`config.mk`:
```
export PLATFORM = ihp-sg13g2
export DESIGN_NAME = tff_count_seq
export DESIGN_NICKNAME = d
export VERILOG_FILES = /design/src/rtl/tff_seq_pkg.sv /design/src/rtl/tff_bit.sv /design/src/rtl/tff_count_seq.sv
export SDC_FILE = /design/constraint.sdc
export NUM_CORES = 1
export LEC_CHECK = 0
export ABC_CLOCK_PERIOD_IN_PS = 3100
export BUFFER_PORTS_ARGS = -buffer_cell sg13g2_buf_4
export CORE_AREA = 22 22 85 88
export DETAILED_ROUTE_END_ITERATION = 7
export DIE_AREA = 0 0 107 110
export HOLD_SLACK_MARGIN = 0.12
export PLACE_DENSITY_LB_ADDON = 0.2
export SYNTH_ARGS = -nofsm -noshare
export SYNTH_HDL_FRONTEND = slang
export SYNTH_SLANG_ARGS = --single-unit
```
`constraint.sdc`:
```
create_clock -name clk -period 3.1 [get_ports clk]
set_input_delay 0.62 -clock clk [delete_from_list [all_inputs] [get_ports clk]]
set_output_delay 0.62 -clock clk [all_outputs]
set_load 0.05 [all_outputs]
```
`src/rtl/tff_seq_pkg.sv`:
```
// Shared state encoding and default sizing for the T-flip-flop sequence counter.
package tff_seq_pkg;

    typedef enum logic [1:0] {
        IDLE = 2'd0,
        RUN  = 2'd1,
        HALT = 2'd2
    } state_t;

    localparam int DEF_WIDTH     = 4;
    localparam int DEF_MAX_COUNT = 9;

endpackage

```
`src/rtl/tff_bit.sv`:
```
// Single T flip-flop: synchronous active-low clear, inverts its output when t is high.
module tff_bit (
    input  logic clk,
    input  logic rstn,
    input  logic t,
    output logic q
);

    always_ff @(posedge clk) begin
        if (!rstn)
            q <= 1'b0;
        else if (t)
            q <= ~q;
    end

endmodule

```
`src/rtl/tff_count_seq.sv`:
```
// Up/down modulo counter built from a bank of T flip-flops and sequenced by an IDLE/RUN FSM.
// Optional macro TFF_SEQ_AUTOSTOP_EN: a wrap step parks the FSM in HALT instead of wrapping.
module tff_count_seq
    import tff_seq_pkg::*;
#(
    parameter int WIDTH     = DEF_WIDTH,
    parameter int MAX_COUNT = DEF_MAX_COUNT
) (
    input  logic             clk,
    input  logic             rstn,
    input  logic             start,
    input  logic             stop,
    input  logic             tick,
    input  logic             dir,
    input  logic             load,
    input  logic [WIDTH-1:0] load_val,
    output logic [WIDTH-1:0] count,
    output logic [WIDTH-1:0] toggle,
    output logic             busy,
    output logic             tc
);

    localparam logic [WIDTH-1:0] MAX_V = WIDTH'(MAX_COUNT);

    state_t           state;
    logic [WIDTH-1:0] clamped;
    logic [WIDTH-1:0] inc_t;
    logic [WIDTH-1:0] dec_t;
    logic             carry_up;
    logic             carry_dn;
    logic             step;
    logic             wrap_up;
    logic             wrap_dn;
    logic             wrap;
    logic             halt_now;

`ifdef TFF_SEQ_AUTOSTOP_EN
    logic             rearm;
`endif

    always_comb begin
        clamped = (load_val > MAX_V) ? MAX_V : load_val;
        step    = !load && (state == RUN) && !stop && tick;
        // count above MAX_V is only reachable with odd parameters; an up step treats it as a wrap
        wrap_up = dir && (count >= MAX_V);
        wrap_dn = !dir && (count == '0);
        wrap    = step && (wrap_up || wrap_dn);

`ifdef TFF_SEQ_AUTOSTOP_EN
        halt_now = wrap && !rearm;
`else
        halt_now = 1'b0;
`endif

        // ripple the increment/decrement toggle terms bit by bit
        inc_t    = '0;
        dec_t    = '0;
        inc_t[0] = 1'b1;
        dec_t[0] = 1'b1;
        carry_up = count[0];
        carry_dn = ~count[0];
        for (int unsigned i = 1; i < WIDTH; i++) begin
            inc_t[i] = carry_up;
            dec_t[i] = carry_dn;
            carry_up = carry_up & count[i];
            carry_dn = carry_dn & ~count[i];
        end

        toggle = '0;
        if (rstn) begin
            if (load)
                toggle = count ^ clamped;
            else if (step && !halt_now) begin
                if (dir)
                    toggle = wrap_up ? count : inc_t;
                else
                    toggle = wrap_dn ? MAX_V : dec_t;
            end
        end
    end

    for (genvar g = 0; g < WIDTH; g++) begin : g_bank
        tff_bit u_bit (
            .clk  (clk),
            .rstn (rstn),
            .t    (toggle[g]),
            .q    (count[g])
        );
    end

    always_ff @(posedge clk) begin
        if (!rstn) begin
            state <= IDLE;
            busy  <= 1'b0;
            tc    <= 1'b0;
`ifdef TFF_SEQ_AUTOSTOP_EN
            rearm <= 1'b0;
`endif
        end else begin
            tc <= wrap;
`ifdef TFF_SEQ_AUTOSTOP_EN
            // the first step after resuming from HALT performs the wrap instead of halting again
            rearm <= !load && !stop &&
                     (((state == HALT) && start) || ((state == RUN) && !tick && rearm));
`endif
            if (!load) begin
                case (state)
                    IDLE: begin
                        if (!stop && start) begin
                            state <= RUN;
                            busy  <= 1'b1;
                        end
                    end
                    RUN: begin
                        if (stop) begin
                            state <= IDLE;
                            busy  <= 1'b0;
                        end else if (halt_now) begin
                            state <= HALT;
                            busy  <= 1'b0;
                        end
                    end
`ifdef TFF_SEQ_AUTOSTOP_EN
                    HALT: begin
                        if (stop) begin
                            state <= IDLE;
                            busy  <= 1'b0;
                        end else if (start) begin
                            state <= RUN;
                            busy  <= 1'b1;
                        end
                    end
`endif
                    default: begin
                        state <= IDLE;
                        busy  <= 1'b0;
                    end
                endcase
            end
        end
    end

endmodule

```
* Yosys cells after proc, flatten, opt, wreduce, memory -nomap -nowiden
Cells that the tools add are included.
** Storage, ports and cells
- Bits in registers :: 8
- Latch bits :: 0
- RAM bits :: 0
- Bits in read-only memories :: 0
- Bits of input ports :: 11
- Output and inout bits :: 10
- Logic and storage cells :: 49
- Memories kept :: 0
** Operators by class
- $add $sub $neg :: 0
- Multipliers :: 0
- Div/mod/pow operators :: 0
- Order comparisons :: 2
- Equal/unequal tests :: 3
- Shift-type cells :: 0
- Multiplexer cells :: 13
- Bitwise gates (word level) :: 10
- Reductions and logical operators :: 14
** Operators by type and width (number)
- 4-bit 2-to-1 mux :: 7
- 1-bit logical AND :: 7
- 1-bit inverter :: 5
- 1-bit AND :: 4
- 4-bit >= comparator (second input constant) :: 1
- 4-bit > comparator (second input constant) :: 1
- 4-bit zero test :: 1
- 2-bit 2-to-1 mux :: 2
- 2-bit != test (second input constant) :: 2
- 2-bit one-hot mux with 2 select lines :: 1
- 4-bit XOR :: 1
- 1-bit zero test :: 3
- 3-bit AND reduction :: 1
- 2-bit by 1-bit == test with 1-bit output (second input constant) :: 1
- 2-bit zero test :: 1
- 1-bit 2-to-1 mux :: 2
- 1-bit one-hot mux with 2 select lines :: 1
- 1-bit logical OR :: 1

* Longest topological paths before layout
Gate-level depths: netlist of the first run.
- Depth in word-level cells :: 8
- Gate-level depth with buffers :: 6
- Depth with buffers taken out :: 4

* Cells and area by module
Synthesis of the first run repeated with hierarchy kept, for this count alone.
** Unflattened totals
- Cell total of the unflattened synthesis :: 64
- Area, all modules :: 887.2 um^2
** By module, submodules not included
- tff_count_seq :: instances 1, cells each 48, area each 567.9 um^2, seq. area each 98.0 um^2
- tff_bit :: instances 4, cells each 4, area each 79.8 um^2, seq. area each 49.0 um^2

* Worst setup path before layout of the first run
No wires, ideal clock.
- Path type :: input to output
- Start :: in tick
- End :: out toggle[1]
- Arrival :: 1.255 ns
- Required time :: 2.480 ns
- Slack :: 1.225 ns
- Stages on the path :: 5
- Buffers on the path :: 1
- Path through :: nor2b_2 -> nand4_1 -> o21ai_1 -> and2_1 -> buf_1
** On the way
- Longest elaborated chain between the ends :: 4
** RTL lines
- start: declaration :: line tff_count_seq.sv:13 : input logic tick,
- 1-bit logical AND :: line tff_count_seq.sv:43 : step = !load && (state == RUN) && !stop && tick;
- 4-bit 2-to-1 mux :: line tff_count_seq.sv:73 : else if (step && !halt_now) begin
- 4-bit 2-to-1 mux :: line tff_count_seq.sv:71 : if (load)
- 4-bit 2-to-1 mux :: line tff_count_seq.sv:70 : if (rstn) begin
- end: declaration :: line tff_count_seq.sv:18 : output logic [WIDTH-1:0] toggle,
No other way between the ends.

* Worst setup path in the final report of the first run
- Start :: in tick
- End :: out toggle[0]
Same word-level chain as after synthesis.

==> results of run 1 <==
-- layout make-up --
class                           count  area (sq um)
Clock buffer                        3          27.2
Fill cell                         282          2590
Inverter                            6          32.7
Multi-Input combinational cell     69           722
Sequential cell                     6           294
Tie cell                            6          43.5
Timing Repair Buffer               25           327
-- power groups by stage --
stage                     combinational (mW)  clock [mW]  sequential, mW
after detailed placement               0.137           0           0.134
after CTS                              0.138      0.0419           0.132
after global placement                 0.135           0           0.135
after floorplan                        0.109           0           0.131
after global routing                   0.147      0.0452           0.134
final                                  0.137      0.0388           0.132
-- synthesized netlist by cell type (all sizes together), types with 3 or more instances --
cell    instances
nor3            4
nand4          10
a21oi           6
nor2b           7
nand2           6
and2            6
o21ai           5
dfrbpq          6
buf            11
nand2b          4
inv             6
a21o            3
-- state kept, by name (all words and copies together), names as in the netlist --
| name | cells |
|---|---|
| g_bank.u_bit.q | 4 |
| busy | 1 |
| tc | 1 |
-- critical path, stage by stage --
cell and delay [ns]:
sg13g2_buf_4 0.06, sg13g2_nor2b_2 0.13, sg13g2_nand2_1 0.19, sg13g2_and3_1 0.14
sg13g2_nor3_1 0.09, sg13g2_buf_4 0.16
-- path summary, 6_finish.rpt --
path,endpoint,slack [ns],depth (start not counted)
min,busy,0.30,2
max,toggle[0],1.09,6
min reg2reg,busy,0.30,2
max reg2reg,g_bank[1].u_bit.q,2.02,5
-- kinds of logic after synthesis --
logic type / Yosys count / synth area share (%)
AOI/OAI and AO/OA: 17 / 15.1
xor gates and xnor gates: 1 / 1.26
buffers and inverters: 17 / 11.5
DFF: 6 / 25.4
muxes: 2 / 3.14
other: 1 / 0.628
and+or+nand+nor: 49 / 43.0
-- stage by stage --
stage / cell area [sq um] / total power, mW / utilization, %
floorplan: 1190 / 0.240 / -
finish: 1450 / 0.308 / 35.8
detailed placement: 1420 / 0.271 / 35.1
global placement: 1420 / 0.270 / 35.1
CTS: 1450 / 0.312 / 35.8
global route: 1450 / 0.327 / 35.8
-- metal layers --
metal   GRT usage [%]  up-vias
Metal5              0        -
Metal4         0.0408        0
Metal3           4.81        4
Metal2           8.82      286
Metal1              -      364
==> run_results.csv, run 1 <==
group,metric,value,unit
status,outcome,"finished, final reports clean",
power_and_ir_drop,vdd_ir_drop_max,2.68,mV
cells_and_area,num-nets-final,128,
power_and_ir_drop,p_int,0.197,mW
yosys,ys_top_cells_by_area,"sg13g2_dfrbpq_1, sg13g2_nand4_1, sg13g2_buf_1",
timing,relSlewSlack,90.5,%
setup_path,critPathMaxFanout,7,
timing,rsz_0062_raised_after_global_routing,"false",
cells_and_area,area.growth.synth_to_final,25.1,%
yosys,synth_cell_types,29,
timing,maxClockFrequency,498,MHz
clock_tree,buffer_cell_driving_the_clock_tree_root,"sg13g2_buf_2",
grt,grt_max_degree,9,
grt,grt-ovfl-total,0,
timing,fanout_violations,0,
power_and_ir_drop,pwr-share-seq,42.9,%
yosys,postSynthRegisterBits,6,
cells_and_area,antennaDiodeCount,0,
hold_path,hold_crit_path_type,"reg2reg",
floorplan,rows,17,
yosys,synth_top_flop_cell,"sg13g2_dfrbpq_1",
timing,worst_clock_skew,0.000948,ns
setup_path,worstPathRequired,2.48,ns
floorplan,core,4040,sq um
timing,setup_violations,0,
detailed_routing,post_route_antenna_net_violation_count,0,
timing,finalHoldViolCount,0,
place,io_buffers,20,
yosys,synth.largest_area_cell,"sg13g2_dfrbpq_1",
yosys,yosys_warnings,1,
timing,tightest_slew,0.238,ns
detailed_routing,metal3_wirelength,1.05,mm
setup_path,cp.arrival,1.39,ns
timing,final_critical_path_setup_slack,1.09,ns
detailed_routing,routed_wl_metal4,31,um
detailed_routing,drt_drc_violations_left,0,
timing,finalSetupTns,0,ns
clock_tree,number_of_gates_resized_after_cts,0,
detailed_routing,via_per_inst,5.69,
detailed_routing,drt-pass1-iter-count,4,
clock_tree,clkLatencyLatePin,0.15,ns
place,numPlacedInstances,112,
floorplan,die_w,107,um
yosys,netlist_instances,93,
power_and_ir_drop,switchingPower,0.110,mW
grt,grt_antenna_before_repair,0,
clock_tree,cts_setup_buffers,0,
clock_tree,tritoncts,"built",
yosys,synth_seq_area_share,25.4,%
detailed_routing,drt-total-wl,2.62,mm
clock_tree,cts_num_sinks,6,
floorplan,design.die.area,11800,sq um
floorplan,tap-cell-count,0,
timing,timing_max_transition_violations_final,0,
hold_path,hold_path.startpoint,"busy",
setup_path,critical_path_sink_type,"output port",
power_and_ir_drop,netSwitchingFraction,35.8,%
clock_tree,cts.htree.levels,1,
power_and_ir_drop,power.static_leakage,166,nW
power_and_ir_drop,power.share.clock,12.6,%
setup_path,worst_setup_path_start_kind,"input pin",
grt,first_pass_grt_wire_length,4.21,mm
yosys,post_synth.cell_area_avg,12.4,sq um
power_and_ir_drop,pwr-share-comb,44.5,%
power_and_ir_drop,powerDensity,213,nW/um^2
place,routabilityCongestion,0.474,
detailed_routing,highest_routed_metal_layer,"Metal4",
cells_and_area,layoutNonFillerInstCount,115,
floorplan,die_height,110,um
clock_tree,cts.path.max_buffers,2,
cells_and_area,most-common-layout-cells,"sg13g2_buf_4, sg13g2_nand4_1",
timing,timing.final.crit_period,2.01,ns
detailed_routing,routedWlPerCell,22.7,um
floorplan,num_io_pins,21,
floorplan,floorplan.initialDensity,28.6,%
setup_path,worstSetupStartpoint,"tick",
place,post_dp_hpwl,2.17,mm
yosys,syn-cell-area,1160,sq um
detailed_routing,route.layer.metal2.wl,1.54,mm
grt,grt_usage,3.31,%
detailed_routing,drt_iter0_drc,50,
cells_and_area,most_common_library_cell_in_the_layout_ignoring_fill_and_taps,"sg13g2_buf_4",
timing,finalCritPeriodShare,64.8,%
clock_tree,cts-hold-fix-buffers,0,
clock_tree,cts_made_buffers,3,
yosys,post-synth-top-area-fraction,25.4,%
setup_path,worstSetupPathType,"in2out",
cells_and_area,drive_above_1_share,24.3,%
place,preCtsSetupSlack,1.08,ns
detailed_routing,vias,654,
timing,worst_hold_margin,0.303,ns
grt,vias_in_the_first_global_route,682,
setup_path,regToRegStartpoint,"g_bank[1].u_bit.q",
run,cap_viol_max_count,0,
clock_tree,clkTransAtPathRegs,0.04,ns
Power figures use the tool's default switching activity.
==> run 2, diff against run 1 <==
--- a/config.mk
+++ b/config.mk
@@ -5,7 +5,8 @@
 export SDC_FILE = /design/constraint.sdc
 export NUM_CORES = 1
 export LEC_CHECK = 0
-export ABC_CLOCK_PERIOD_IN_PS = 3100
+export ABC_AREA = 1
+export ABC_CLOCK_PERIOD_IN_PS = 1750
 export BUFFER_PORTS_ARGS = -buffer_cell sg13g2_buf_4
 export CORE_AREA = 22 22 85 88
 export DETAILED_ROUTE_END_ITERATION = 7
==> constraint.sdc (replaced) <==
create_clock -name clk -period 1.75 [get_ports clk]
set_input_delay 0.35 -clock clk [delete_from_list [all_inputs] [get_ports clk]]
set_output_delay 0.35 -clock clk [all_outputs]
set_load 0.05 [all_outputs]
==> run 2 against run 1 <==
  * Register-to-register slack worse by 1.3 ns
  * Combinational power decreased by 6%
  * Total power is 34% higher
  * Clock-buffer cell count unchanged
  * Highest routed layer is now Metal3
  * Largest power group is now registers
  * Utilization fell by 5.2 points
  * Hold slack better by 0.0082 ns
  * Die area stayed put
  * Setup slack worse by 0.78 ns
  * Non-clock buffer count shrank 5
  * Cell area fell by 15%
  * Sequential share of layout area grew 3.5 points
  * Flip-flop and latch count did not move
==> run_results.csv, run 2 <==
group,metric,value,unit
yosys,synth_seq_area_share,31.3,%
yosys,ys_top_cells_by_area,"sg13g2_dfrbpq_1, sg13g2_a21oi_1, sg13g2_nand2_1",
timing,worst_clock_skew,0.00199,ns
clock_tree,tritoncts,"built",
clock_tree,clkTransAtPathRegs,0.04,ns
detailed_routing,vias,537,
grt,grt_usage,2.85,%
floorplan,floorplan.initialDensity,23.3,%
yosys,postSynthRegisterBits,6,
cells_and_area,num-nets-final,115,
cells_and_area,top_register,"g_bank.u_bit.q",
yosys,yosys_warnings,1,
yosys,synth_cell_types,20,
yosys,post_synth.cell_area_avg,11.5,sq um
cells_and_area,largestRegisters,"g_bank.u_bit.q x4, busy x1, tc x1",
power_and_ir_drop,pwr-share-seq,52.8,%
grt,vias_in_the_first_global_route,594,
setup_path,critical_path_sink_type,"output port",
cells_and_area,multi_input_comb_area,512,sq um
grt,first_pass_grt_wire_length,3.58,mm
clock_tree,buffer_cell_driving_the_clock_tree_root,"sg13g2_buf_2",
clock_tree,cts_setup_buffers,0,
status,outcome,"finished, final reports clean",
timing,tightest_slew,0.188,ns
setup_path,worstPathRequired,1.40,ns
power_and_ir_drop,power.static_leakage,179,nW
yosys,netlist_instances,82,
yosys,synth_top_flop_cell,"sg13g2_dfrbpq_1",
floorplan,num_io_pins,21,
timing,timing.final.crit_period,1.44,ns
setup_path,critical_path.max_stage_delay,0.27,ns
clock_tree,cts-hold-fix-buffers,0,
clock_tree,clkLatencyLatePin,0.14,ns
timing,finalCritPeriodShare,82.1,%
power_and_ir_drop,power.share.clock,15.7,%
clock_tree,cts.htree.levels,1,
place,dpl_cell_area,1210,sq um
setup_path,cp.arrival,1.09,ns
setup_path,critical_path.cell_chain,"inv_1 > nor3_2 > a22oi_1 > nand2_1 > nand2_2 > a21oi_1 > buf_4",
clock_tree,cts.path.max_buffers,2,
timing,finalSetupTns,0,ns
cells_and_area,n_fill_cell,294,
cells_and_area,stdcell_area,1240,sq um
place,numPlacedInstances,99,
cells_and_area,register_area,294,sq um
power_and_ir_drop,vdd_ir_drop_max,1.88,mV
place,routabilityCongestion,0.488,
place,io_buffers,20,
setup_path,critPathMaxFanout,6,
cells_and_area,most_common_library_cell_in_the_layout_ignoring_fill_and_taps,"sg13g2_buf_4",
clock_tree,cts_num_sinks,6,
cells_and_area,layoutNonFillerInstCount,102,
floorplan,die_height,110,um
yosys,syn-cell-area,940,sq um
detailed_routing,post_route_antenna_net_violation_count,0,
place,preCtsSetupSlack,0.317,ns
yosys,post-synth-top-area-fraction,31.3,%
detailed_routing,drt_iter0_drc,36,
floorplan,die_w,107,um
timing,final_critical_path_setup_slack,0.312,ns
detailed_routing,drt-pass1-iter-count,3,
cells_and_area,largest_reg_flops,4,
detailed_routing,drt_drc_violations_left,0,
cells_and_area,drive_above_1_share,29.4,%
grt,grt-ovfl-total,0,
hold_path,hold_crit_path_type,"reg2reg",
detailed_routing,routedWlPerCell,20.7,um
timing,fanout_violations,0,
timing,maxClockFrequency,696,MHz
place,post_dp_hpwl,1.83,mm
floorplan,tap-cell-count,0,
yosys,synth.cells.most_frequent,"sg13g2_nand2_1, sg13g2_a21oi_1, sg13g2_inv_1",
timing,worst_hold_margin,0.311,ns
grt,grt_max_degree,9,
setup_path,worstSetupPathType,"reg2out",
power_and_ir_drop,powerDensity,333,nW/um^2
setup_path,r2r_slack,0.73,ns
setup_path,worst_setup_path_start_kind,"register",
power_and_ir_drop,netSwitchingFraction,30.0,%
floorplan,design.die.area,11800,sq um
clock_tree,cts_made_buffers,3,
cells_and_area,antennaDiodeCount,0,
timing,setup_violations,0,
power_and_ir_drop,switchingPower,0.123,mW
timing,relSlewSlack,92.5,%
floorplan,core,4040,sq um
timing,timing_max_transition_violations_final,0,
power_and_ir_drop,pwr-share-comb,31.4,%
grt,grt_antenna_before_repair,0,
cells_and_area,area.growth.synth_to_final,31.5,%
detailed_routing,drt-total-wl,2.11,mm
yosys,synth.most_common_cell,"sg13g2_nand2_1",
detailed_routing,via_per_inst,5.26,
clock_tree,number_of_gates_resized_after_cts,0,
floorplan,rows,17,
power_and_ir_drop,p_int,0.288,mW
timing,finalHoldViolCount,0,
cells_and_area,most-common-layout-cells,"sg13g2_buf_4, sg13g2_nand2_1, sg13g2_inv_1, sg13g2_a21oi_1, sg13g2_nand3_1",
yosys,synth.largest_area_cell,"sg13g2_dfrbpq_1",
run,cap_viol_max_count,0,
timing,rsz_0062_raised_after_global_routing,"false",
setup_path,critical_path.slowest_cell,"sg13g2_dfrbpq_1",
[run 2: cell count changes in the layout (fill, tap and decap cells not counted), moves of 4 or more]
| cell | before | now |
|---|---|---|
| sg13g2_nand4_1 | 10 | 2 |
| sg13g2_nand2_1 | 6 | 12 |
| sg13g2_and2_1 | 6 | 1 |
| sg13g2_buf_1 | 5 | 0 |
| sg13g2_nand3_1 | 2 | 7 |
| sg13g2_a21oi_1 | 6 | 10 |
| sg13g2_inv_1 | 6 | 10 |
| sg13g2_nand2b_1 | 4 | 0 |
| sg13g2_nor2_1 | 1 | 5 |
| sg13g2_nor2b_1 | 5 | 1 |
[run 2: path summary, 6_finish.rpt]
path	startpoint	end	depth (start not counted)
max	g_bank[0].u_bit.q	toggle[2]	7
min	busy	busy	2
max reg2reg	g_bank[1].u_bit.q	g_bank[2].u_bit.q	8
min reg2reg	busy	busy	2
[run 2: per-stage QoR]
step	power [mW]	utilization (%)
final	0.412	30.6
after global placement	0.351	29.9
after global routing	0.437	30.6
after CTS	0.417	30.6
after detailed placement	0.351	29.9
after floorplan	0.305	-
[run 2: worst max-delay path, delay by kind of cell, from the launching register on]
kind	cells	cell delay (ns)
AOI/OAI and AO/OA	2	0.17
and+or+nand+nor	3	0.26
DFF	1	0.27
buffers and inverters	2	0.25
[run 2: area by class of cell]
type | count | share of cell area (%)
repair buffers | 20 | 23.5
multi-input cells | 55 | 41.4
flip-flops and latches | 6 | 23.8
inverters | 12 | 5.58
tie cells | 6 | 3.52
clock buffers | 3 | 2.20
[run 2: kinds of logic after synthesis]
logic type             share of synthesized area, %
buffers and inverters                          13.5
XOR/XNOR                                       4.63
AO/OA/AOI/OAI                                  18.0
other                                         0.772
AND/OR/NAND/NOR                                31.9
flip-flops                                     31.3
[run 2: power by group through the flow]
stage	Sequential (mW)	Clock, mW	Combinational [mW]
3_5_place_dp	0.220	0	0.130
5_1_grt	0.220	0.0743	0.143
2_1_floorplan	0.216	0	0.0884
6_report	0.217	0.0647	0.129
4_1_cts	0.218	0.0684	0.131
3_3_place_gp	0.220	0	0.131
[run 2: per-layer routing]
layer | GRT usage (%) | vias up | wire length, um | part of all wire, %
Metal1 | - | 297 | - | -
Metal5 | 0 | - | 0 | 0
Metal2 | 6.62 | 240 | 1090 | 52
Metal3 | 4.94 | 0 | 1020 | 48
Metal4 | 0 | 0 | 0 | 0
